### config.mk
export PLATFORM = asap7
export DESIGN_NAME = color_eval
export DESIGN_NICKNAME = d
export VERILOG_FILES = /design/src/rtl/color_eval.sv
export SDC_FILE = /design/constraint.sdc
export NUM_CORES = 1
export LEC_CHECK = 0
export ABC_AREA = 1
export BUFFER_PORTS_ARGS = -buffer_cell BUFx2_ASAP7_75t_R
export CORE_MARGIN = 1
export CORE_UTILIZATION = 60
export CORNER = WC
export DETAILED_ROUTE_END_ITERATION = 10
export PLACE_DENSITY = 0.84
export SLEW_MARGIN = 30
export SYNTH_ARGS = -nofsm -noshare
export SYNTH_HDL_FRONTEND = slang
export SYNTH_SLANG_ARGS = --single-unit
### constraint.sdc
# times in ps, capacitances in fF
create_clock -name clk -period 1183 [get_ports clk]
set_input_delay 236.6 -clock clk [delete_from_list [all_inputs] [get_ports clk]]
set_output_delay 236.6 -clock clk [all_outputs]
set_load 2 [all_outputs]
### src/rtl/color_eval.sv
// color_eval: scores one guess row against the solution row (word 0),
// producing Wordle colours with duplicate-letter handling, one position per cycle.
module color_eval (
    input  logic        clk,
    input  logic        rst_n,
    input  logic        start,
    input  logic [2:0]  word_sel,
    output logic [2:0]  word_index,
    input  logic [24:0] cross_match_matrix,
    input  logic [24:0] self_match_matrix,
    output logic        busy,
    output logic        done,
    output logic [9:0]  colors,
    output logic        win
);

    typedef enum logic [1:0] {IDLE, CAPTURE, GREEN, SCAN} state_t;

    state_t      state, state_d;
    logic [2:0]  p, p_d;
    logic [2:0]  word_index_d;
    logic [24:0] cross_q, cross_d;
    logic [24:0] self_q, self_d;
    logic [4:0]  green, green_d;
    logic [9:0]  colors_d;
    logic        busy_d, done_d, win_d;

    logic [4:0]  row_cross, row_self;
    logic [2:0]  avail, used;

    // Row p of each captured matrix: bit j compares letter p with letter j
    assign row_cross = 5'(cross_q >> ({2'b00, p} * 5'd5));
    assign row_self  = 5'(self_q >> ({2'b00, p} * 5'd5));

    // Supply of this letter left after greens, versus yellows already granted
    always_comb begin
        avail = '0;
        used  = '0;
        for (int j = 0; j < 5; j++) begin
            if (row_cross[j] && !green[j])
                avail = avail + 3'd1;
            if (j < int'(p) && row_self[j] && colors[2*j +: 2] == 2'b10)
                used = used + 3'd1;
        end
    end

    always_comb begin
        state_d      = state;
        p_d          = p;
        word_index_d = word_index;
        cross_d      = cross_q;
        self_d       = self_q;
        green_d      = green;
        colors_d     = colors;
        busy_d       = busy;
        done_d       = 1'b0;
        win_d        = win;
        unique case (state)
            IDLE: begin
                if (start && word_sel != 3'd7) begin
                    word_index_d = word_sel;
                    colors_d     = '0;
                    win_d        = 1'b0;
                    busy_d       = 1'b1;
                    state_d      = CAPTURE;
                end
            end
            CAPTURE: begin
                cross_d = cross_match_matrix;
                self_d  = self_match_matrix;
                state_d = GREEN;
            end
            GREEN: begin
                for (int i = 0; i < 5; i++) begin
                    green_d[i]         = cross_q[6*i];
                    colors_d[2*i +: 2] = cross_q[6*i] ? 2'b11 : 2'b00;
                end
                p_d     = '0;
                state_d = SCAN;
            end
            SCAN: begin
                if (!green[p])
                    colors_d[2*p +: 2] = (avail > used) ? 2'b10 : 2'b01;
                if (p == 3'd4) begin
                    done_d  = 1'b1;
                    busy_d  = 1'b0;
                    win_d   = &green;
                    state_d = IDLE;
                end else begin
                    p_d = p + 3'd1;
                end
            end
            default: state_d = IDLE;
        endcase
    end

    always_ff @(posedge clk or negedge rst_n) begin
        if (!rst_n) begin
            state      <= IDLE;
            p          <= '0;
            word_index <= '0;
            cross_q    <= '0;
            self_q     <= '0;
            green      <= '0;
            colors     <= '0;
            busy       <= 1'b0;
            done       <= 1'b0;
            win        <= 1'b0;
        end else begin
            state      <= state_d;
            p          <= p_d;
            word_index <= word_index_d;
            cross_q    <= cross_d;
            self_q     <= self_d;
            green      <= green_d;
            colors     <= colors_d;
            busy       <= busy_d;
            done       <= done_d;
            win        <= win_d;
        end
    end

endmodule

### asap7_excerpts/config.mk
# Some lines of asap7/config.mk
# The design's config.mk overrides what is set with ?=.
export DONT_USE_CELLS          = *x1p*_ASAP7* *xp*_ASAP7*
export DONT_USE_CELLS          += SDF* ICG*
export IO_PLACER_H             ?= M4
export IO_PLACER_V             ?= M5
export PLACE_DENSITY ?= 0.60
export MIN_ROUTING_LAYER       ?= M2
export MIN_CLK_ROUTING_LAYER   ?= M4
export MAX_ROUTING_LAYER       ?= M7
### asap7_excerpts/tech.lef
# Some lines of asap7/lef/asap7_tech_1x_201209.lef
LAYER M1
  TYPE ROUTING ;
  DIRECTION VERTICAL ;
  PITCH 0.036 ;
  WIDTH 0.018 ;
END M1
LAYER M2
  TYPE ROUTING ;
  DIRECTION HORIZONTAL ;
  WIDTH 0.018 ;
  PITCH 0.045 0.036 ;
END M2
LAYER M3
  TYPE ROUTING ;
  DIRECTION VERTICAL ;
  PITCH 0.036 ;
  WIDTH 0.018 ;
END M3
LAYER M4
  TYPE ROUTING ;
  DIRECTION HORIZONTAL ;
  PITCH 0.048 ;
  WIDTH 0.024 ;
END M4
LAYER M5
  TYPE ROUTING ;
  DIRECTION VERTICAL ;
  PITCH 0.048 ;
  WIDTH 0.024 ;
END M5
LAYER M6
  TYPE ROUTING ;
  DIRECTION HORIZONTAL ;
  PITCH 0.064 ;
  WIDTH 0.032 ;
END M6
LAYER M7
  TYPE ROUTING ;
  DIRECTION VERTICAL ;
  PITCH 0.064 ;
  WIDTH 0.032 ;
  TYPE ROUTING ;
  DIRECTION VERTICAL ;
END M7
# Some lines of asap7/lef/asap7sc7p5t_28_R_1x_220121a.lef
SITE asap7sc7p5t
  CLASS CORE ;
  SIZE 0.054 BY 0.270 ;
END asap7sc7p5t
### asap7_excerpts/setRC.tcl
# Some lines of asap7/setRC.tcl
# kohm/um and fF/um, for estimates until the routed wires are extracted.
set_layer_rc -layer M2 -resistance 4.62311E-02 -capacitance 1.84542E-01
set_layer_rc -layer M3 -resistance 3.63251E-02 -capacitance 1.53955E-01
set_layer_rc -layer M4 -resistance 2.03083E-02 -capacitance 1.89434E-01
set_layer_rc -layer M5 -resistance 1.93005E-02 -capacitance 1.71593E-01
set_layer_rc -layer M6 -resistance 1.18619E-02 -capacitance 1.76146E-01
set_layer_rc -layer M7 -resistance 1.25311E-02 -capacitance 1.47030E-01
set_wire_rc -signal -resistance 3.23151E-02 -capacitance 1.73323E-01
set_wire_rc -clock -resistance 5.13971E-02 -capacitance 1.44549E-01
### asap7_excerpts/cells.lib
/* An excerpt, not the whole library; the values are those that the flow read. Cells: for some kinds
   of gate, the type with the most total area after synthesis of run 1. Some cells of the worst
   setup path after layout of run 1 are included. Delay tables are given for some arcs of that path.
   Of an arc's conditions, only those that set its delay on the path are kept. The other tables are
   samples, cut to their first index points. Units and nominal conditions, the same in each file,
   are given once. Everything else is left out. */
/* asap7/lib/NLDM/asap7sc7p5t_AO_RVT_SS_nldm_211120.lib.gz */
library (asap7sc7p5t_AO_RVT_SS_nldm_211120) {
  delay_model : table_lookup;
  capacitive_load_unit (1,ff);
  leakage_power_unit : "1pW";
  time_unit : "1ps";
  voltage_unit : "1V";
  nom_temperature : 100;
  nom_voltage : 0.63;
  operating_conditions (PVT_0P63V_100C) {
    process : 1;
    temperature : 100;
    voltage : 0.63;
  }
  lu_table_template (delay_template_7x7_x1) {
    variable_1 : input_net_transition;
    variable_2 : total_output_net_capacitance;
  }
  cell (AO21x1_ASAP7_75t_R) {
    area : 0.08748;
    leakage_power () {
      value : 1595.57;
    }
    pin (Y) {
      direction : output;
      function : "(A1 * A2) + (B)";
    }
    pin (A1) {
      direction : input;
      capacitance : 0.514506;
    }
    pin (A2) {
      direction : input;
      capacitance : 0.528252;
    }
    pin (B) {
      direction : input;
      capacitance : 0.529141;
    }
  }
  cell (AOI21x1_ASAP7_75t_R) {
    area : 0.11664;
    pin (Y) {
      direction : output;
      function : "(!A1 * !B) + (!A2 * !B)";
      timing () {
        related_pin : "B";
        timing_sense : negative_unate;
        timing_type : combinational;
        when : "(A1 * !A2)";
        cell_rise (delay_template_7x7_x1) {
          index_1 ("5, 10, 20, 40, 80, 160, 320");
          index_2 ("0.36, 0.72, 1.44, 2.88, 5.76, 11.52, 23.04");
          values ( \
            "12.7283, 15.146, 19.8562, 29.1023, 47.4111, 83.8864, 156.739", \
            "14.0341, 16.4854, 21.2389, 30.6509, 48.9096, 85.3163, 158.189", \
            "17.0664, 19.4792, 24.1901, 33.5064, 51.896, 88.2735, 161.183", \
            "21.4104, 24.5949, 30.3571, 39.7861, 58.305, 94.8436, 167.674", \
            "26.7855, 31.1011, 38.696, 51.1951, 71.2068, 107.711, 180.429", \
            "33.5176, 39.1619, 48.9716, 65.8487, 92.5095, 132.828, 206.324", \
            "41.4762, 48.7961, 61.6573, 83.9761, 119.51, 174.22, 258.916" \
          );
        }
      }
    }
    pin (A1) {
      direction : input;
      capacitance : 1.02945;
    }
    pin (A2) {
      direction : input;
      capacitance : 0.885352;
    }
    pin (B) {
      direction : input;
      capacitance : 1.06635;
    }
  }
}
/* asap7/lib/NLDM/asap7sc7p5t_OA_RVT_SS_nldm_211120.lib.gz */
library (asap7sc7p5t_OA_RVT_SS_nldm_211120) {
  lu_table_template (delay_template_7x7_x1) {
    variable_1 : input_net_transition;
    variable_2 : total_output_net_capacitance;
  }
  power_lut_template (power_template_7x7_x1) {
    variable_1 : input_transition_time;
    variable_2 : total_output_net_capacitance;
  }
  cell (OA21x2_ASAP7_75t_R) {
    area : 0.10206;
    leakage_power () {
      value : 2495.68;
    }
    pin (Y) {
      direction : output;
      function : "(A1 * B) + (A2 * B)";
      timing () {
        related_pin : "A1";
        timing_sense : positive_unate;
        timing_type : combinational;
        cell_fall (delay_template_7x7_x1) {
          index_1 ("5, 10, 20, 40, 80, 160, 320");
          index_2 ("1.44, 2.88, 5.76, 11.52, 23.04, 46.08, 92.16");
          values ( \
            "36.3496, 41.6444, 50.326, 65.4204, 93.859, 149.856, 261.464", \
            "37.5927, 42.8843, 51.5694, 66.707, 95.1537, 151.156, 262.763", \
            "39.8877, 45.1951, 53.8744, 69.0198, 97.4958, 153.471, 265.095", \
            "44.634, 49.9064, 58.593, 73.675, 102.134, 158.12, 269.721", \
            "52.34, 57.9114, 66.7817, 82.0701, 110.547, 166.51, 277.919", \
            "63.6196, 69.3167, 78.7831, 94.3901, 123.102, 179.091, 290.639", \
            "78.4419, 84.8605, 94.8235, 111.069, 140.155, 196.44, 308.087" \
          );
        }
      }
      internal_power () {
        related_pin : "B";
        when : "(!A1 * A2)";
        rise_power (power_template_7x7_x1) {
          index_1 ("5, 10, 20");
          index_2 ("1.44, 2.88, 5.76");
          values ( \
            "0.137654, 0.143701, 0.149335", \
            "0.135728, 0.141562, 0.147293", \
            "0.132475, 0.137758, 0.143481" \
          );
        }
      }
    }
    pin (A1) {
      direction : input;
      capacitance : 0.513005;
    }
    pin (A2) {
      direction : input;
      capacitance : 0.542924;
    }
    pin (B) {
      direction : input;
      capacitance : 0.531608;
    }
  }
}
/* asap7/lib/NLDM/asap7sc7p5t_SEQ_RVT_SS_nldm_220123.lib */
library (asap7sc7p5t_SEQ_RVT_SS_nldm_220123) {
  power_lut_template (passive_power_template_7x1) {
    variable_1 : input_transition_time;
  }
  cell (DFFASRHQNx1_ASAP7_75t_R) {
    area : 0.37908;
    leakage_power () {
      value : 4004.39;
    }
    pin (QN) {
      direction : output;
      function : "IQN";
    }
    pin (CLK) {
      direction : input;
      capacitance : 0.433982;
      internal_power () {
        when : "(!D * !RESETN * !SETN * !QN)";
        rise_power (passive_power_template_7x1) {
          index_1 ("5, 10, 20");
          values ( \
            "0.212268, 0.210696, 0.208206" \
          );
        }
      }
    }
    pin (D) {
      direction : input;
      capacitance : 0.527811;
    }
    pin (RESETN) {
      direction : input;
      capacitance : 0.704025;
    }
    pin (SETN) {
      direction : input;
      capacitance : 1.02641;
    }
    ff (IQN,IQNN) {
      clear : "!SETN";
      clocked_on : "CLK";
      next_state : "!D";
      preset : "!RESETN";
    }
  }
}
/* asap7/lib/NLDM/asap7sc7p5t_SIMPLE_RVT_SS_nldm_211120.lib.gz */
library (asap7sc7p5t_SIMPLE_RVT_SS_nldm_211120) {
  cell (NAND2x1_ASAP7_75t_R) {
    area : 0.08748;
    leakage_power () {
      value : 1019.9;
    }
    pin (Y) {
      direction : output;
      function : "(!A) + (!B)";
    }
    pin (A) {
      direction : input;
      capacitance : 0.924899;
    }
    pin (B) {
      direction : input;
      capacitance : 0.924444;
    }
  }
}
Use of the excerpt's cells after synthesis of run 1
Cells by type
  DFFASRHQNx1: number 76, area 28.810 um2
  OA21x2: number 69, area 7.042 um2
  AO21x1: number 80, area 6.998 um2
  NAND2x1: number 60, area 5.249 um2
  AOI21x1: number 39, area 4.549 um2
  types not in the excerpt (33): number 342, area 29.976 um2
  all cells: number 666, area 82.625 um2

Slew, load and delay along the final worst setup path of run 1
Extracted parasitics: loads include the wires, and delays are computed at the effective capacitance, not at the whole load.
Launch
  path type: register -> register
  launch clock arrival: 92.1 ps
Arcs
  DFFASRHQNx1: arc CLK to QN, edges rise to rise, input wire delay 0.0 ps, input transition 34.2 ps, fanout 8, load 10.08 fF, cell delay 158.7 ps, output arrival 250.8 ps
  BUFx2: arc A to Y, edges rise to rise, input wire delay 0.4 ps, input transition 166.5 ps, fanout 26, load 18.05 fF, cell delay 114.4 ps, output arrival 365.6 ps
  AND2x2: arc B to Y, edges rise to rise, input wire delay 5.9 ps, input transition 144.4 ps, fanout 1, load 0.56 fF, cell delay 54.9 ps, output arrival 426.4 ps
  AO21x1: arc B to Y, edges rise to rise, input wire delay 0.0 ps, input transition 17.6 ps, fanout 2, load 1.26 fF, cell delay 27.8 ps, output arrival 454.2 ps
  AND2x2: arc B to Y, edges rise to rise, input wire delay 0.1 ps, input transition 27.5 ps, fanout 1, load 1.25 fF, cell delay 34.5 ps, output arrival 488.7 ps
  AOI21x1: arc B to Y, edges rise to fall, input wire delay 0.1 ps, input transition 20.1 ps, fanout 2, load 1.16 fF, cell delay 16.1 ps, output arrival 505.0 ps
  OA21x2: arc A1 to Y, edges fall to fall, input wire delay 0.1 ps, input transition 36.7 ps, fanout 1, load 0.60 fF, cell delay 40.8 ps, output arrival 545.8 ps
  OA21x2: arc B to Y, edges fall to fall, input wire delay 0.1 ps, input transition 15.6 ps, fanout 1, load 0.53 fF, cell delay 25.9 ps, output arrival 571.8 ps
  OA21x2: arc A1 to Y, edges fall to fall, input wire delay 0.0 ps, input transition 14.8 ps, fanout 1, load 0.65 fF, cell delay 35.8 ps, output arrival 607.6 ps
  AO21x1: arc B to Y, edges fall to fall, input wire delay 0.0 ps, input transition 13.7 ps, fanout 1, load 0.52 fF, cell delay 32.1 ps, output arrival 639.7 ps
  AND2x2: arc B to Y, edges fall to fall, input wire delay 0.0 ps, input transition 14.8 ps, fanout 1, load 1.92 fF, cell delay 33.3 ps, output arrival 673.1 ps
  FAx1: arc B to CON, edges fall to rise, input wire delay 0.1 ps, input transition 19.0 ps, fanout 2, load 1.92 fF, cell delay 50.8 ps, output arrival 724.1 ps
  FAx1: arc CON to SN, edges rise to fall, input wire delay 0.0 ps, input transition 84.4 ps, fanout 1, load 0.65 fF, cell delay 31.8 ps, output arrival 755.9 ps
  INVx1: arc A to Y, edges fall to rise, input wire delay 0.0 ps, input transition 38.7 ps, fanout 1, load 1.47 fF, cell delay 26.5 ps, output arrival 782.4 ps
  FAx1: arc CI to CON, edges rise to fall, input wire delay 0.1 ps, input transition 31.1 ps, fanout 2, load 2.04 fF, cell delay 40.5 ps, output arrival 823.0 ps
  XOR2x2: arc B to Y, edges fall to fall, input wire delay 0.1 ps, input transition 58.9 ps, fanout 2, load 1.73 fF, cell delay 54.0 ps, output arrival 877.1 ps
  XOR2x2: arc A to Y, edges fall to rise, input wire delay 0.1 ps, input transition 20.9 ps, fanout 1, load 0.60 fF, cell delay 49.3 ps, output arrival 926.5 ps
  INVx1: arc A to Y, edges rise to fall, input wire delay 0.0 ps, input transition 14.2 ps, fanout 1, load 0.58 fF, cell delay 10.7 ps, output arrival 937.2 ps
  OR3x1: arc A to Y, edges fall to fall, input wire delay 0.0 ps, input transition 9.9 ps, fanout 2, load 1.73 fF, cell delay 48.3 ps, output arrival 985.5 ps
  AOI21x1: arc B to Y, edges fall to rise, input wire delay 0.1 ps, input transition 29.3 ps, fanout 3, load 4.74 fF, cell delay 48.2 ps, output arrival 1033.8 ps
  NOR2x2: arc B to Y, edges rise to fall, input wire delay 0.4 ps, input transition 79.9 ps, fanout 5, load 4.17 fF, cell delay 40.2 ps, output arrival 1074.4 ps
  AO21x1: arc A1 to Y, edges fall to fall, input wire delay 0.3 ps, input transition 42.1 ps, fanout 1, load 0.93 fF, cell delay 41.8 ps, output arrival 1116.4 ps
  AOI21x1: arc A2 to Y, edges fall to rise, input wire delay 0.0 ps, input transition 18.1 ps, fanout 1, load 0.56 fF, cell delay 17.2 ps, output arrival 1133.7 ps
At the end point
  data arrival time: 1133.7 ps
  required time: 1245.7 ps
  setup slack: 112.0 ps

==> flow_summary_export.csv, run 1 <==
group,metric,value,unit
yosys,async_flop_share,1.000,
timing,clock.fmax,933.7,MHz
die,core_area,135.4,µm²
clock_network,cts_inserted_buffers,9,
clock_network,htree_levels,3,
yosys,synth_cells,666,
timing,finalHoldViolCount,0,
timing,max-slew-margin-rel,0.3614,
die,die_w,13.73,µm
die,start_util,0.6101,
yosys,ys_warn_count,1,
yosys,synth.distinct_cells,38,
clock_network,postCtsResizedCells,0,
timing,drv_slew,0,
drt,drc,0,
timing,setup_viol,0,
layout,fin_nets,858,
clock_network,clockRootBuffer,"BUFx4",
placement,dpl_worst_slack,121.8,ps
yosys,synth_top_cell_area_share,0.3487,
worst_setup_path,end_kind,"flip-flop",
yosys,ys_seq_area_frac,0.3487,
drt,wl_m4,159,µm
yosys,synth_ff_type,"DFFASRHQNx1",
grt,grt_max_degree,42,
yosys,yosys.cell_count.top_type,"INVx1",
worst_setup_path,arrival,1134,ps
clock_network,cts.reportedPaths.clkPinSlew,34,ps
run,maxCapViolations,0,
placement,portBuffers,71,
worst_setup_path,slowest_delay,159,ps
yosys,syn_area,82.63,µm²
drt,ant_nets,0,
die,die_area,188.6,µm²
clock_network,cts_tree,"built",
grt,grt-ovfl-total,0,
drt,drtIter0Drc,110,
layout,syn_to_final_growth,13.57,%
layout,insertedDiodeCount,0,
layout,fin_util,0.6929,
drt,wl_m3,834,µm
drt,m2_length,592,µm
drt,viasPerCell,6.973,
worst_setup_path,worst_path_max_delay_cell,"DFFASRHQNx1",
timing,tightest_slew,204.3,ps
clock_network,clock_latency,93,ps
drt,postRouteWirelength,1636,µm
die,std_cell_rows,43,
clock_network,clock_path_buffers,2,
grt,grt_pass1_wl,2703,µm
grt,grt_pass1_vias,5698,
yosys,ys_ff_latch,76,
worst_setup_path,critPathKind,"reg -> reg",
timing,clock_skew,6.187,ps
placement,hpwlAfterDp,1301,µm
worst_setup_path,required,1246,ps
yosys,synth_area_leaders,"DFFASRHQNx1, OA21x2, AO21x1",
run_status,outcome,"completed",
worst_setup_path,start_kind,"flip-flop",
timing,rsz0062_at_grt,"false",
drt,wl_per_cell,1.840,µm
drt,firstDrtPassIters,4,
worst_setup_path,crit_chain,"BUFx2 > AND2x2 > AO21x1 > AND2x2 > AOI21x1 > OA21x2 > OA21x2 > OA21x2 > AO21x1 > AND2x2 > FAx1 > INVx1 > FAx1 > XOR2x2 > XOR2x2 > INVx1 > OR3x1 > AOI21x1 > NOR2x2 > AO21x1 > AOI21x1",
drt,num_vias,6199,
timing,period_minus_slack,1071,ps
timing,fin_setup_tns,0,ps
yosys,avgSynthCellArea,0.1241,µm²
die,die_height,13.73,µm
die,io_pins,72,
yosys,yosysTopAreaCell,"DFFASRHQNx1",
yosys,synth_common_cells,"INVx1, AO21x1, DFFASRHQNx1, OA21x2, NAND2x1",
hold_path,hp-class,"reg -> reg",
layout,final_layout_size_suffix_gt1_frac,0.2827,
timing,fin_crit_sh,0.9054,
clock_network,postCtsSetupBuffers,0,
clock_network,postCtsHoldBufs,0,
grt,grt_use_total,0.1092,
timing,worst_slack,112.0,ps
clock_network,clkSinkCount,76,
placement,routabilityCongestion,0.5652,
worst_setup_path,cp_max_fo,26,
[routing by layer]
layer / part of all wire / vias up / GRT usage
M1: - / 2390 / -
M2: 0.36 / 3371 / 0.2556
M3: 0.51 / 393 / 0.2209
M4: 0.097 / 45 / 0.02456
M5: 0.030 / 0 / 0.03302
M6: 0 / 0 / 0
M7: 0 / - / 0
[registers in the layout, summed over array words and instances, names as in the netlist]
signal / count
win: 1
colors: 10
state: 2
green: 5
cross_q: 25
p: 3
word_index: 3
self_q: 25
busy: 1
done: 1
[layout by cell type, fill, tap and decap left out, types with 2 or more instances in the layout]
cell and n:
OR4x1 2, AND3x1 33, OA21x2 69, OA211x2 5
XOR2x2 3, INVx1 81, AND2x2 31, TIEHIx1 76
NOR2x1 55, FAx1 3, INVx2 3, BUFx3 4
AOI22x1 5, AO221x1 3, AO21x1 80, INVx4 2
OAI22x1 2, OR3x1 8, AND4x1 2, NOR2x2 4
NAND3x1 4, AO22x1 3, BUFx2 78, DFFASRHQNx1 76
BUFx16f 2, BUFx8 4, AOI21x1 39, NAND2x1 60
OAI21x1 37, BUFx4 9, NOR3x1 4, OR2x2 7
[cells by family (layout without fill, tap and decap cells)]
group,Yosys count,count (layout),share of synthesized area
AO/OA/AOI/OAI,246,246,0.3120
AND/OR/NAND/NOR,212,212,0.2361
buffers and inverters,124,186,0.08752
flip-flops,76,76,0.3487
XOR/XNOR,4,4,0.007764
adder cells (fa/ha/maj),3,3,0.007411
other,1,76,0.0005294
[worst paths after layout]
kind | from | to | slack, ps | cells after the start
min in group asynchronous | rst_n | word_index[1]$_DFFE_PN0P_ | 162 | 1
worst max-delay path | p[0]$_DFFE_PN0P_ | colors[3]$_DFFE_PN0P_ | 112 | 21
worst max register to register | p[0]$_DFFE_PN0P_ | colors[3]$_DFFE_PN0P_ | 112 | 21
worst min register to register | win$_DFFE_PN0P_ | win$_DFFE_PN0P_ | 82 | 1
max in group asynchronous | rst_n | cross_q[15]$_DFFE_PN0P_ | 847 | 2
worst min-delay path | win$_DFFE_PN0P_ | win$_DFFE_PN0P_ | 82 | 1
[metrics by stage]
step                      instance area, µm²  cells  hold slack [ps]
after detailed placement               91.77    872            83.79
after CTS                              93.66    887            83.49
after global routing                   93.84    889            84.38
final                                  93.84    889            82.14
after global placement                 91.11    870            81.94
after floorplan                        85.91    741            79.14
[cell type report]
type                    instances  area (µm²)
well taps                      86       2.508
inverters                      86       3.893
fillers                       752       41.58
flip-flops and latches         76       28.81
tie cells                      76       3.324
multi-input cells             465       46.54
repair buffers                 85       6.867
clock buffers                  15       1.895
[critical path, delay by kind of cell, from the launching register on]
family                     cells  cell delay (ps)
AOI/OAI and AO/OA              9              286
xor gates and xnor gates       2              103
adders and majority gates      2              123
buffers and inverters          3              152
DFF                            1              159
and+or+nand+nor                5              211
Power of run 1 is left out: the tool's default activity adds up to more than one toggle a clock period on the data nets, which glitch-free logic cannot reach.
==> inputs of run 2 (changes only) <==
--- a/config.mk
+++ b/config.mk
@@ -8,10 +8,11 @@
 export ABC_AREA = 1
 export BUFFER_PORTS_ARGS = -buffer_cell BUFx2_ASAP7_75t_R
 export CORE_MARGIN = 1
-export CORE_UTILIZATION = 60
+export CORE_UTILIZATION = 61
 export CORNER = WC
+export CTS_BUF_LIST = BUFx4_ASAP7_75t_R
 export DETAILED_ROUTE_END_ITERATION = 10
-export PLACE_DENSITY = 0.84
+export PLACE_DENSITY = 0.85
 export SLEW_MARGIN = 30
 export SYNTH_ARGS = -nofsm -noshare
 export SYNTH_HDL_FRONTEND = slang
==> constraint.sdc (replaced) <==
# times in ps, capacitances in fF
create_clock -name clk -period 1000 [get_ports clk]
set_input_delay 200 -clock clk [delete_from_list [all_inputs] [get_ports clk]]
set_output_delay 200 -clock clk [all_outputs]
set_load 2 [all_outputs]
==> run 2 against run 1 <==
Clock skew fell by 0.073 ps. Largest cell class unchanged. Flip-flop and latch count unchanged. Setup slack worse by 79 ps. Worst hold slack hardly changed. Global-route usage grew 0.80 points. Die area is 1.4% lower. First-iteration DRC count increased by 7.3%. Design area is 1.1% higher. Fmax increased by 11%.
==> flow_summary_export.csv, run 2 (synthesis results as in run 1) <==
group,metric,value,unit
run_status,outcome,"completed",
clock_network,clkSinkCount,76,
timing,drv_slew,0,
layout,final_layout_size_suffix_gt1_frac,0.2933,
worst_setup_path,arrival,1036,ps
timing,clock_skew,6.114,ps
worst_setup_path,required,1069,ps
hold_path,hold_depth,1,
drt,postRouteWirelength,1681,µm
drt,wl_per_cell,1.870,µm
timing,worst_slack,33.44,ps
clock_network,clock_latency,93,ps
placement,routabilityCongestion,0.6276,
clock_network,cts_tree,"built",
die,start_util,0.6276,
drt,viasPerCell,6.961,
worst_setup_path,slowest_delay,132,ps
timing,max-slew-margin-rel,0.3705,
drt,num_vias,6258,
worst_setup_path,crit-reg2reg-launch,"p[1]$_DFFE_PN0P_",
worst_setup_path,cp_max_fo,21,
timing,tightest_slew,201.4,ps
die,core_area,131.7,µm²
worst_setup_path,r2r_slack,33,ps
placement,dpl_worst_slack,30.65,ps
grt,grt_pass1_wl,2750,µm
die,std_cell_rows,42,
grt,grt_max_degree,75,
layout,final_common_cell,"BUFx2",
timing,period_minus_slack,966.6,ps
die,io_pins,72,
worst_setup_path,end_kind,"flip-flop",
layout,insertedDiodeCount,0,
drt,drc,0,
hold_path,hp-class,"reg -> reg",
placement,hpwlAfterDp,1312,µm
timing,finalHoldViolCount,0,
layout,reg_top3,"cross_q: 25 flops, self_q: 25 flops, colors: 10 flops",
run,maxCapViolations,0,
layout,syn_to_final_growth,14.82,%
grt,grt_use_total,0.1172,
worst_setup_path,critPathKind,"reg -> reg",
layout,fin_util,0.7206,
grt,grt-ovfl-total,0,
timing,fin_setup_tns,0,ps
timing,fin_crit_sh,0.9666,
clock_network,htree_levels,3,
placement,portBuffers,71,
clock_network,clock_path_buffers,2,
layout,fin_nets,869,
worst_setup_path,worst_path_max_delay_cell,"DFFASRHQNx1",
clock_network,clockRootBuffer,"BUFx4",
drt,ant_nets,0,
drt,firstDrtPassIters,4,
die,die_area,186.0,µm²
grt,grt_pass1_vias,5833,
worst_setup_path,crit_end,"colors[3]$_DFFE_PN0P_",
drt,drtIter0Drc,118,
worst_setup_path,startpoint,"p[1]$_DFFE_PN0P_",
clock_network,cts.reportedPaths.clkPinSlew,35,ps
timing,clock.fmax,1035,MHz
layout,mostFrequentLayoutCells,"BUFx2, INVx1, AO21x1",
worst_setup_path,start_kind,"flip-flop",
worst_setup_path,reg2reg_depth,18,
worst_setup_path,r2r-end,"colors[3]$_DFFE_PN0P_",
timing,rsz0062_at_grt,"false",
die,die_height,13.64,µm
worst_setup_path,crit_chain,"BUFx3 > NOR2x2 > NOR2x2 > INVx1 > OA21x2 > AO21x1 > AND2x2 > FAx1 > INVx1 > FAx1 > XOR2x2 > XOR2x2 > INVx1 > OR3x1 > AOI21x1 > NOR2x2 > AO21x1 > AOI21x1",
die,die_w,13.64,µm
clock_network,cts_inserted_buffers,9,
timing,setup_viol,0,
[run 2: cell types whose count changed in the layout (fill, tap and decap cells not counted)]
cell | previous run | this run
BUFx3 | 4 | 3
BUFx2 | 78 | 83
BUFx4 | 9 | 13
INVx2 | 3 | 6
BUFx6f | 1 | 3
BUFx12f | 0 | 2
BUFx4f | 0 | 1
BUFx8 | 4 | 0
[run 2: how the worst min path moves through the flow]
stage | from | end | slack [ps]
2_1_floorplan | win$_DFFE_PN0P_ | win$_DFFE_PN0P_ | 79
3_3_place_gp | win$_DFFE_PN0P_ | win$_DFFE_PN0P_ | 82
3_5_place_dp | win$_DFFE_PN0P_ | win$_DFFE_PN0P_ | 84
4_1_cts | win$_DFFE_PN0P_ | win$_DFFE_PN0P_ | 83
5_1_grt | win$_DFFE_PN0P_ | win$_DFFE_PN0P_ | 87
6_report | win$_DFFE_PN0P_ | win$_DFFE_PN0P_ | 82
[run 2: layer usage]
metal | wire length [µm] | global-route usage | vias up | share of wire
M3 | 834 | 0.2333 | 397 | 0.50
M7 | 0 | 0 | - | 0
M5 | 52 | 0.03748 | 0 | 0.031
M2 | 597 | 0.2699 | 3400 | 0.36
M1 | - | - | 2413 | -
M6 | 0 | 0 | 0 | 0
M4 | 196 | 0.03433 | 48 | 0.12
[run 2: critical path, delay by kind of cell (launching register included)]
| family | cells | cell delay (ps) |
|---|---|---|
| AOI/OAI and AO/OA | 5 | 180 |
| xor gates and xnor gates | 2 | 104 |
| adders and majority gates | 2 | 126 |
| buffers and inverters | 4 | 176 |
| DFF | 1 | 132 |
| and+or+nand+nor | 5 | 220 |
[run 2: timing repair]
item / in CTS / in global routing
resized for setup: 0 / 2
setup buffers: 0 / 1
setup endpoints to repair: 0 / 2
hold buffers: 0 / 0
[run 2: cell type report]
cell class                      count  area (µm²)
Sequential cell                    76       28.81
Tie cell                           76       3.324
Tap cell                           84       2.449
Clock inverter                      3      0.1750
Multi-Input combinational cell    465       46.54
Clock buffer                       13       1.327
Inverter                           86       3.893
Fill cell                         723       36.79
Timing Repair Buffer               96       8.354
[run 2: per-stage QoR]
stage / cell area, µm² / hold WS [ps] / instances
after floorplan: 85.91 / 79.14 / 741
after global placement: 91.75 / 82.23 / 876
after detailed placement: 91.75 / 83.62 / 876
after CTS: 93.25 / 83.29 / 892
after global routing: 94.87 / 86.91 / 899
final: 94.87 / 82.09 / 899
Power of run 2 is left out for the same reason.
==> inputs of run 3 (changes only) <==
--- a/config.mk
+++ b/config.mk
@@ -5,14 +5,13 @@
 export SDC_FILE = /design/constraint.sdc
 export NUM_CORES = 1
 export LEC_CHECK = 0
-export ABC_AREA = 1
 export BUFFER_PORTS_ARGS = -buffer_cell BUFx2_ASAP7_75t_R
 export CORE_MARGIN = 1
-export CORE_UTILIZATION = 61
+export CORE_UTILIZATION = 60
 export CORNER = WC
 export CTS_BUF_LIST = BUFx4_ASAP7_75t_R
 export DETAILED_ROUTE_END_ITERATION = 10
-export PLACE_DENSITY = 0.85
+export PLACE_DENSITY = 0.86
 export SLEW_MARGIN = 30
 export SYNTH_ARGS = -nofsm -noshare
 export SYNTH_HDL_FRONTEND = slang
==> run 3 against run 2 <==
Cell count shrank 17%. Utilization shrank 0.86 points. Setup slack gained 3.3 ps. Via count shrank 14%. Largest cell class unchanged. Sequential share of layout area grew 4.2 points. Fmax grew 0.34%. Count of clock-buffer cells in the layout shrank 1.
==> flow_summary_export.csv, run 3 <==
group,metric,value,unit
run_status,outcome,"completed",
worst_setup_path,end_kind,"flip-flop",
worst_setup_path,start_kind,"flip-flop",
clock_network,clockRootBuffer,"BUFx4",
drt,ant_nets,0,
die,core_area,112.6,µm²
hold_path,hp-class,"reg -> reg",
worst_setup_path,crit_chain,"BUFx3 > OR2x6 > AO21x1 > AO22x1 > OA211x2 > AO21x1 > AO221x2 > XNOR2x2 > XNOR2x1 > OR2x2 > FAx1 > BUFx3 > XNOR2x2 > AND2x2 > OR3x1 > AO221x2 > AO21x2",
worst_setup_path,required,1086,ps
drt,viasPerCell,7.195,
yosys,yosysTopAreaCell,"DFFASRHQNx1",
yosys,synth_common_cells,"AO21x1, DFFASRHQNx1, INVx1, NOR2x1, BUFx2",
clock_network,clock_path_buffers,2,
die,io_pins,72,
yosys,ys_warn_count,1,
timing,fin_setup_tns,0,ps
clock_network,clkSinkCount,73,
yosys,synth_top_cell_area_share,0.3979,
die,die_area,163.0,µm²
die,start_util,0.6177,
layout,largest_reg_flops,25,
timing,rsz0062_at_grt,"false",
worst_setup_path,slowest_delay,121,ps
grt,grt_max_degree,44,
worst_setup_path,cp_max_fo,14,
layout,mostFrequentLayoutCells,"AO21x1, BUFx2, DFFASRHQNx1, TIEHIx1, INVx1",
grt,grt_use_total,0.1110,
yosys,synth_area_leaders,"DFFASRHQNx1, AO21x1, NOR2x1",
clock_network,postCtsHoldBufs,0,
worst_setup_path,arrival,1050,ps
yosys,avgSynthCellArea,0.1305,µm²
layout,syn_to_final_growth,15.26,%
timing,tightest_slew,202.1,ps
run,maxCapViolations,0,
power_and_ir_drop,power-per-cell-area,6342,nW/µm²
die,std_cell_rows,39,
die,die_w,12.77,µm
yosys,async_flop_share,1.000,
clock_network,cts.reportedPaths.clkPinSlew,33,ps
yosys,synth_cells,533,
placement,routabilityCongestion,0.5833,
power_and_ir_drop,peakVddDrop,4.763,mV
layout,instances_no_fill,748,
yosys,yosys.cell_count.top_type,"AO21x1",
timing,clock_skew,6.983,ps
layout,fill_cells,600,
layout,reg_top3,"cross_q: 25 flops, self_q: 22 flops, colors: 10 flops",
worst_setup_path,r2r_slack,37,ps
timing,setup_viol,0,
timing,timing.hold.ws,83.77,ps
grt,grt_pass1_vias,5059,
yosys,synth.distinct_cells,39,
timing,clock.fmax,1038,MHz
worst_setup_path,critPathKind,"reg -> reg",
yosys,ys_seq_area_frac,0.3979,
drt,num_vias,5382,
layout,fin_nets,724,
timing,worst_slack,36.73,ps
drt,postRouteWirelength,1476,µm
yosys,synth_ff_type,"DFFASRHQNx1",
worst_setup_path,reg2reg_depth,17,
placement,dpl_cell_area,78.40,µm²
grt,grt-ovfl-total,0,
layout,final_layout_size_suffix_gt1_frac,0.3075,
clock_network,htree_levels,3,
worst_setup_path,crit-reg2reg-launch,"p[0]$_DFFE_PN0P_",
worst_setup_path,r2r-end,"colors[0]$_DFFE_PN0P_",
timing,finalHoldViolCount,0,
layout,final_common_cell,"AO21x1",
timing,fin_crit_sh,0.9633,
layout,insertedDiodeCount,0,
worst_setup_path,worst_path_max_delay_cell,"DFFASRHQNx1",
drt,drtIter0Drc,255,
yosys,syn_area,69.55,µm²
layout,final_area,80.16,µm²
drt,firstDrtPassIters,4,
drt,wl_per_cell,1.973,µm
placement,dpl_worst_slack,9.122,ps
layout,largest_register,"cross_q",
worst_setup_path,startpoint,"p[0]$_DFFE_PN0P_",
power_and_ir_drop,leakage,762.6,nW
timing,max-slew-margin-rel,0.3683,
yosys,ys_ff_latch,73,
worst_setup_path,crit_end,"colors[0]$_DFFE_PN0P_",
placement,hpwlAfterDp,1119,µm
clock_network,cts_tree,"built",
clock_network,clock_latency,93,ps
timing,period_minus_slack,963.3,ps
power_and_ir_drop,p_total,0.5084,mW
die,die_height,12.77,µm
grt,grt_pass1_wl,2374,µm
placement,portBuffers,68,
layout,fin_util,0.7120,
placement,dp.cells,729,
timing,drv_slew,0,
drt,drc,0,
clock_network,cts_inserted_buffers,9,
[run 3: cell count changes after synthesis, moves of 11 or more]
cell     before  now
OA21x2       69   29
INVx1        81   45
NAND2x1      60   31
OAI21x1      37    8
AOI21x1      39   12
AO21x1       80   95
NOR2x1       55   40
OA211x2       5   17
OR3x1         8   19
[run 3: worst min-delay path by stage]
stage	start	endpoint	slack, ps	depth (start not counted)
floorplan	win$_DFFE_PN0P_	win$_DFFE_PN0P_	79	1
global placement	win$_DFFE_PN0P_	win$_DFFE_PN0P_	82	1
detailed placement	busy$_DFFE_PN0P_	busy$_DFFE_PN0P_	84	1
CTS	busy$_DFFE_PN0P_	busy$_DFFE_PN0P_	84	1
global route	win$_DFFE_PN0P_	win$_DFFE_PN0P_	86	1
finish	win$_DFFE_PN0P_	win$_DFFE_PN0P_	84	1
[run 3: critical path, delay by kind of cell, from the launching register on]
family	cells	cell delay [ps]
and+or+nand+nor	4	164
AOI/OAI and AO/OA	7	360
xor gates and xnor gates	3	127
DFF	1	121
buffers and inverters	2	101
adders and majority gates	1	81
[run 3: cell type report]
type | count | area, µm² | share of cell area
well taps | 78 | 2.274 | 0.02837
tie cells | 73 | 3.193 | 0.03983
inverters | 47 | 2.085 | 0.02601
flip-flops and latches | 73 | 27.67 | 0.3452
repair buffers | 92 | 7.115 | 0.08876
multi-input cells | 369 | 36.36 | 0.4536
clock buffers | 12 | 1.225 | 0.01528
clock inverters | 4 | 0.2333 | 0.002910
[run 3: cell families (layout without fill, tap and decap cells)]
logic type | Yosys count | count (layout) | synth area share
AO/OA/AOI/OAI | 187 | 187 | 0.2734
AND/OR/NAND/NOR | 172 | 172 | 0.2245
buffers and inverters | 90 | 155 | 0.07883
flip-flops | 73 | 73 | 0.3979
XOR/XNOR | 6 | 6 | 0.01405
adder cells (fa/ha/maj) | 4 | 4 | 0.01069
other | 1 | 73 | 0.0006289
[run 3: power breakdown]
| part | switching (mW) | internal (mW) |
|---|---|---|
| Clock | 0.0229 | 0.0176 |
| Sequential | 0.0301 | 0.111 |
| Combinational | 0.163 | 0.163 |
[run 3: repair_timing]
| action | in CTS | in global routing |
|---|---|---|
| setup buffers | 0 | 1 |
| setup endpoints to repair | 0 | 10 |
| resized for setup | 0 | 4 |
[run 3: per-layer routing]
metal	up-vias	track usage	routed length, µm
M1	2008	-	-
M2	2882	0.2475	484
M3	429	0.2345	769
M4	59	0.02332	162
M5	4	0.03762	59
M6	0	0	0
M7	-	0	0
No activity file was read; power rests on OpenSTA's default activity.
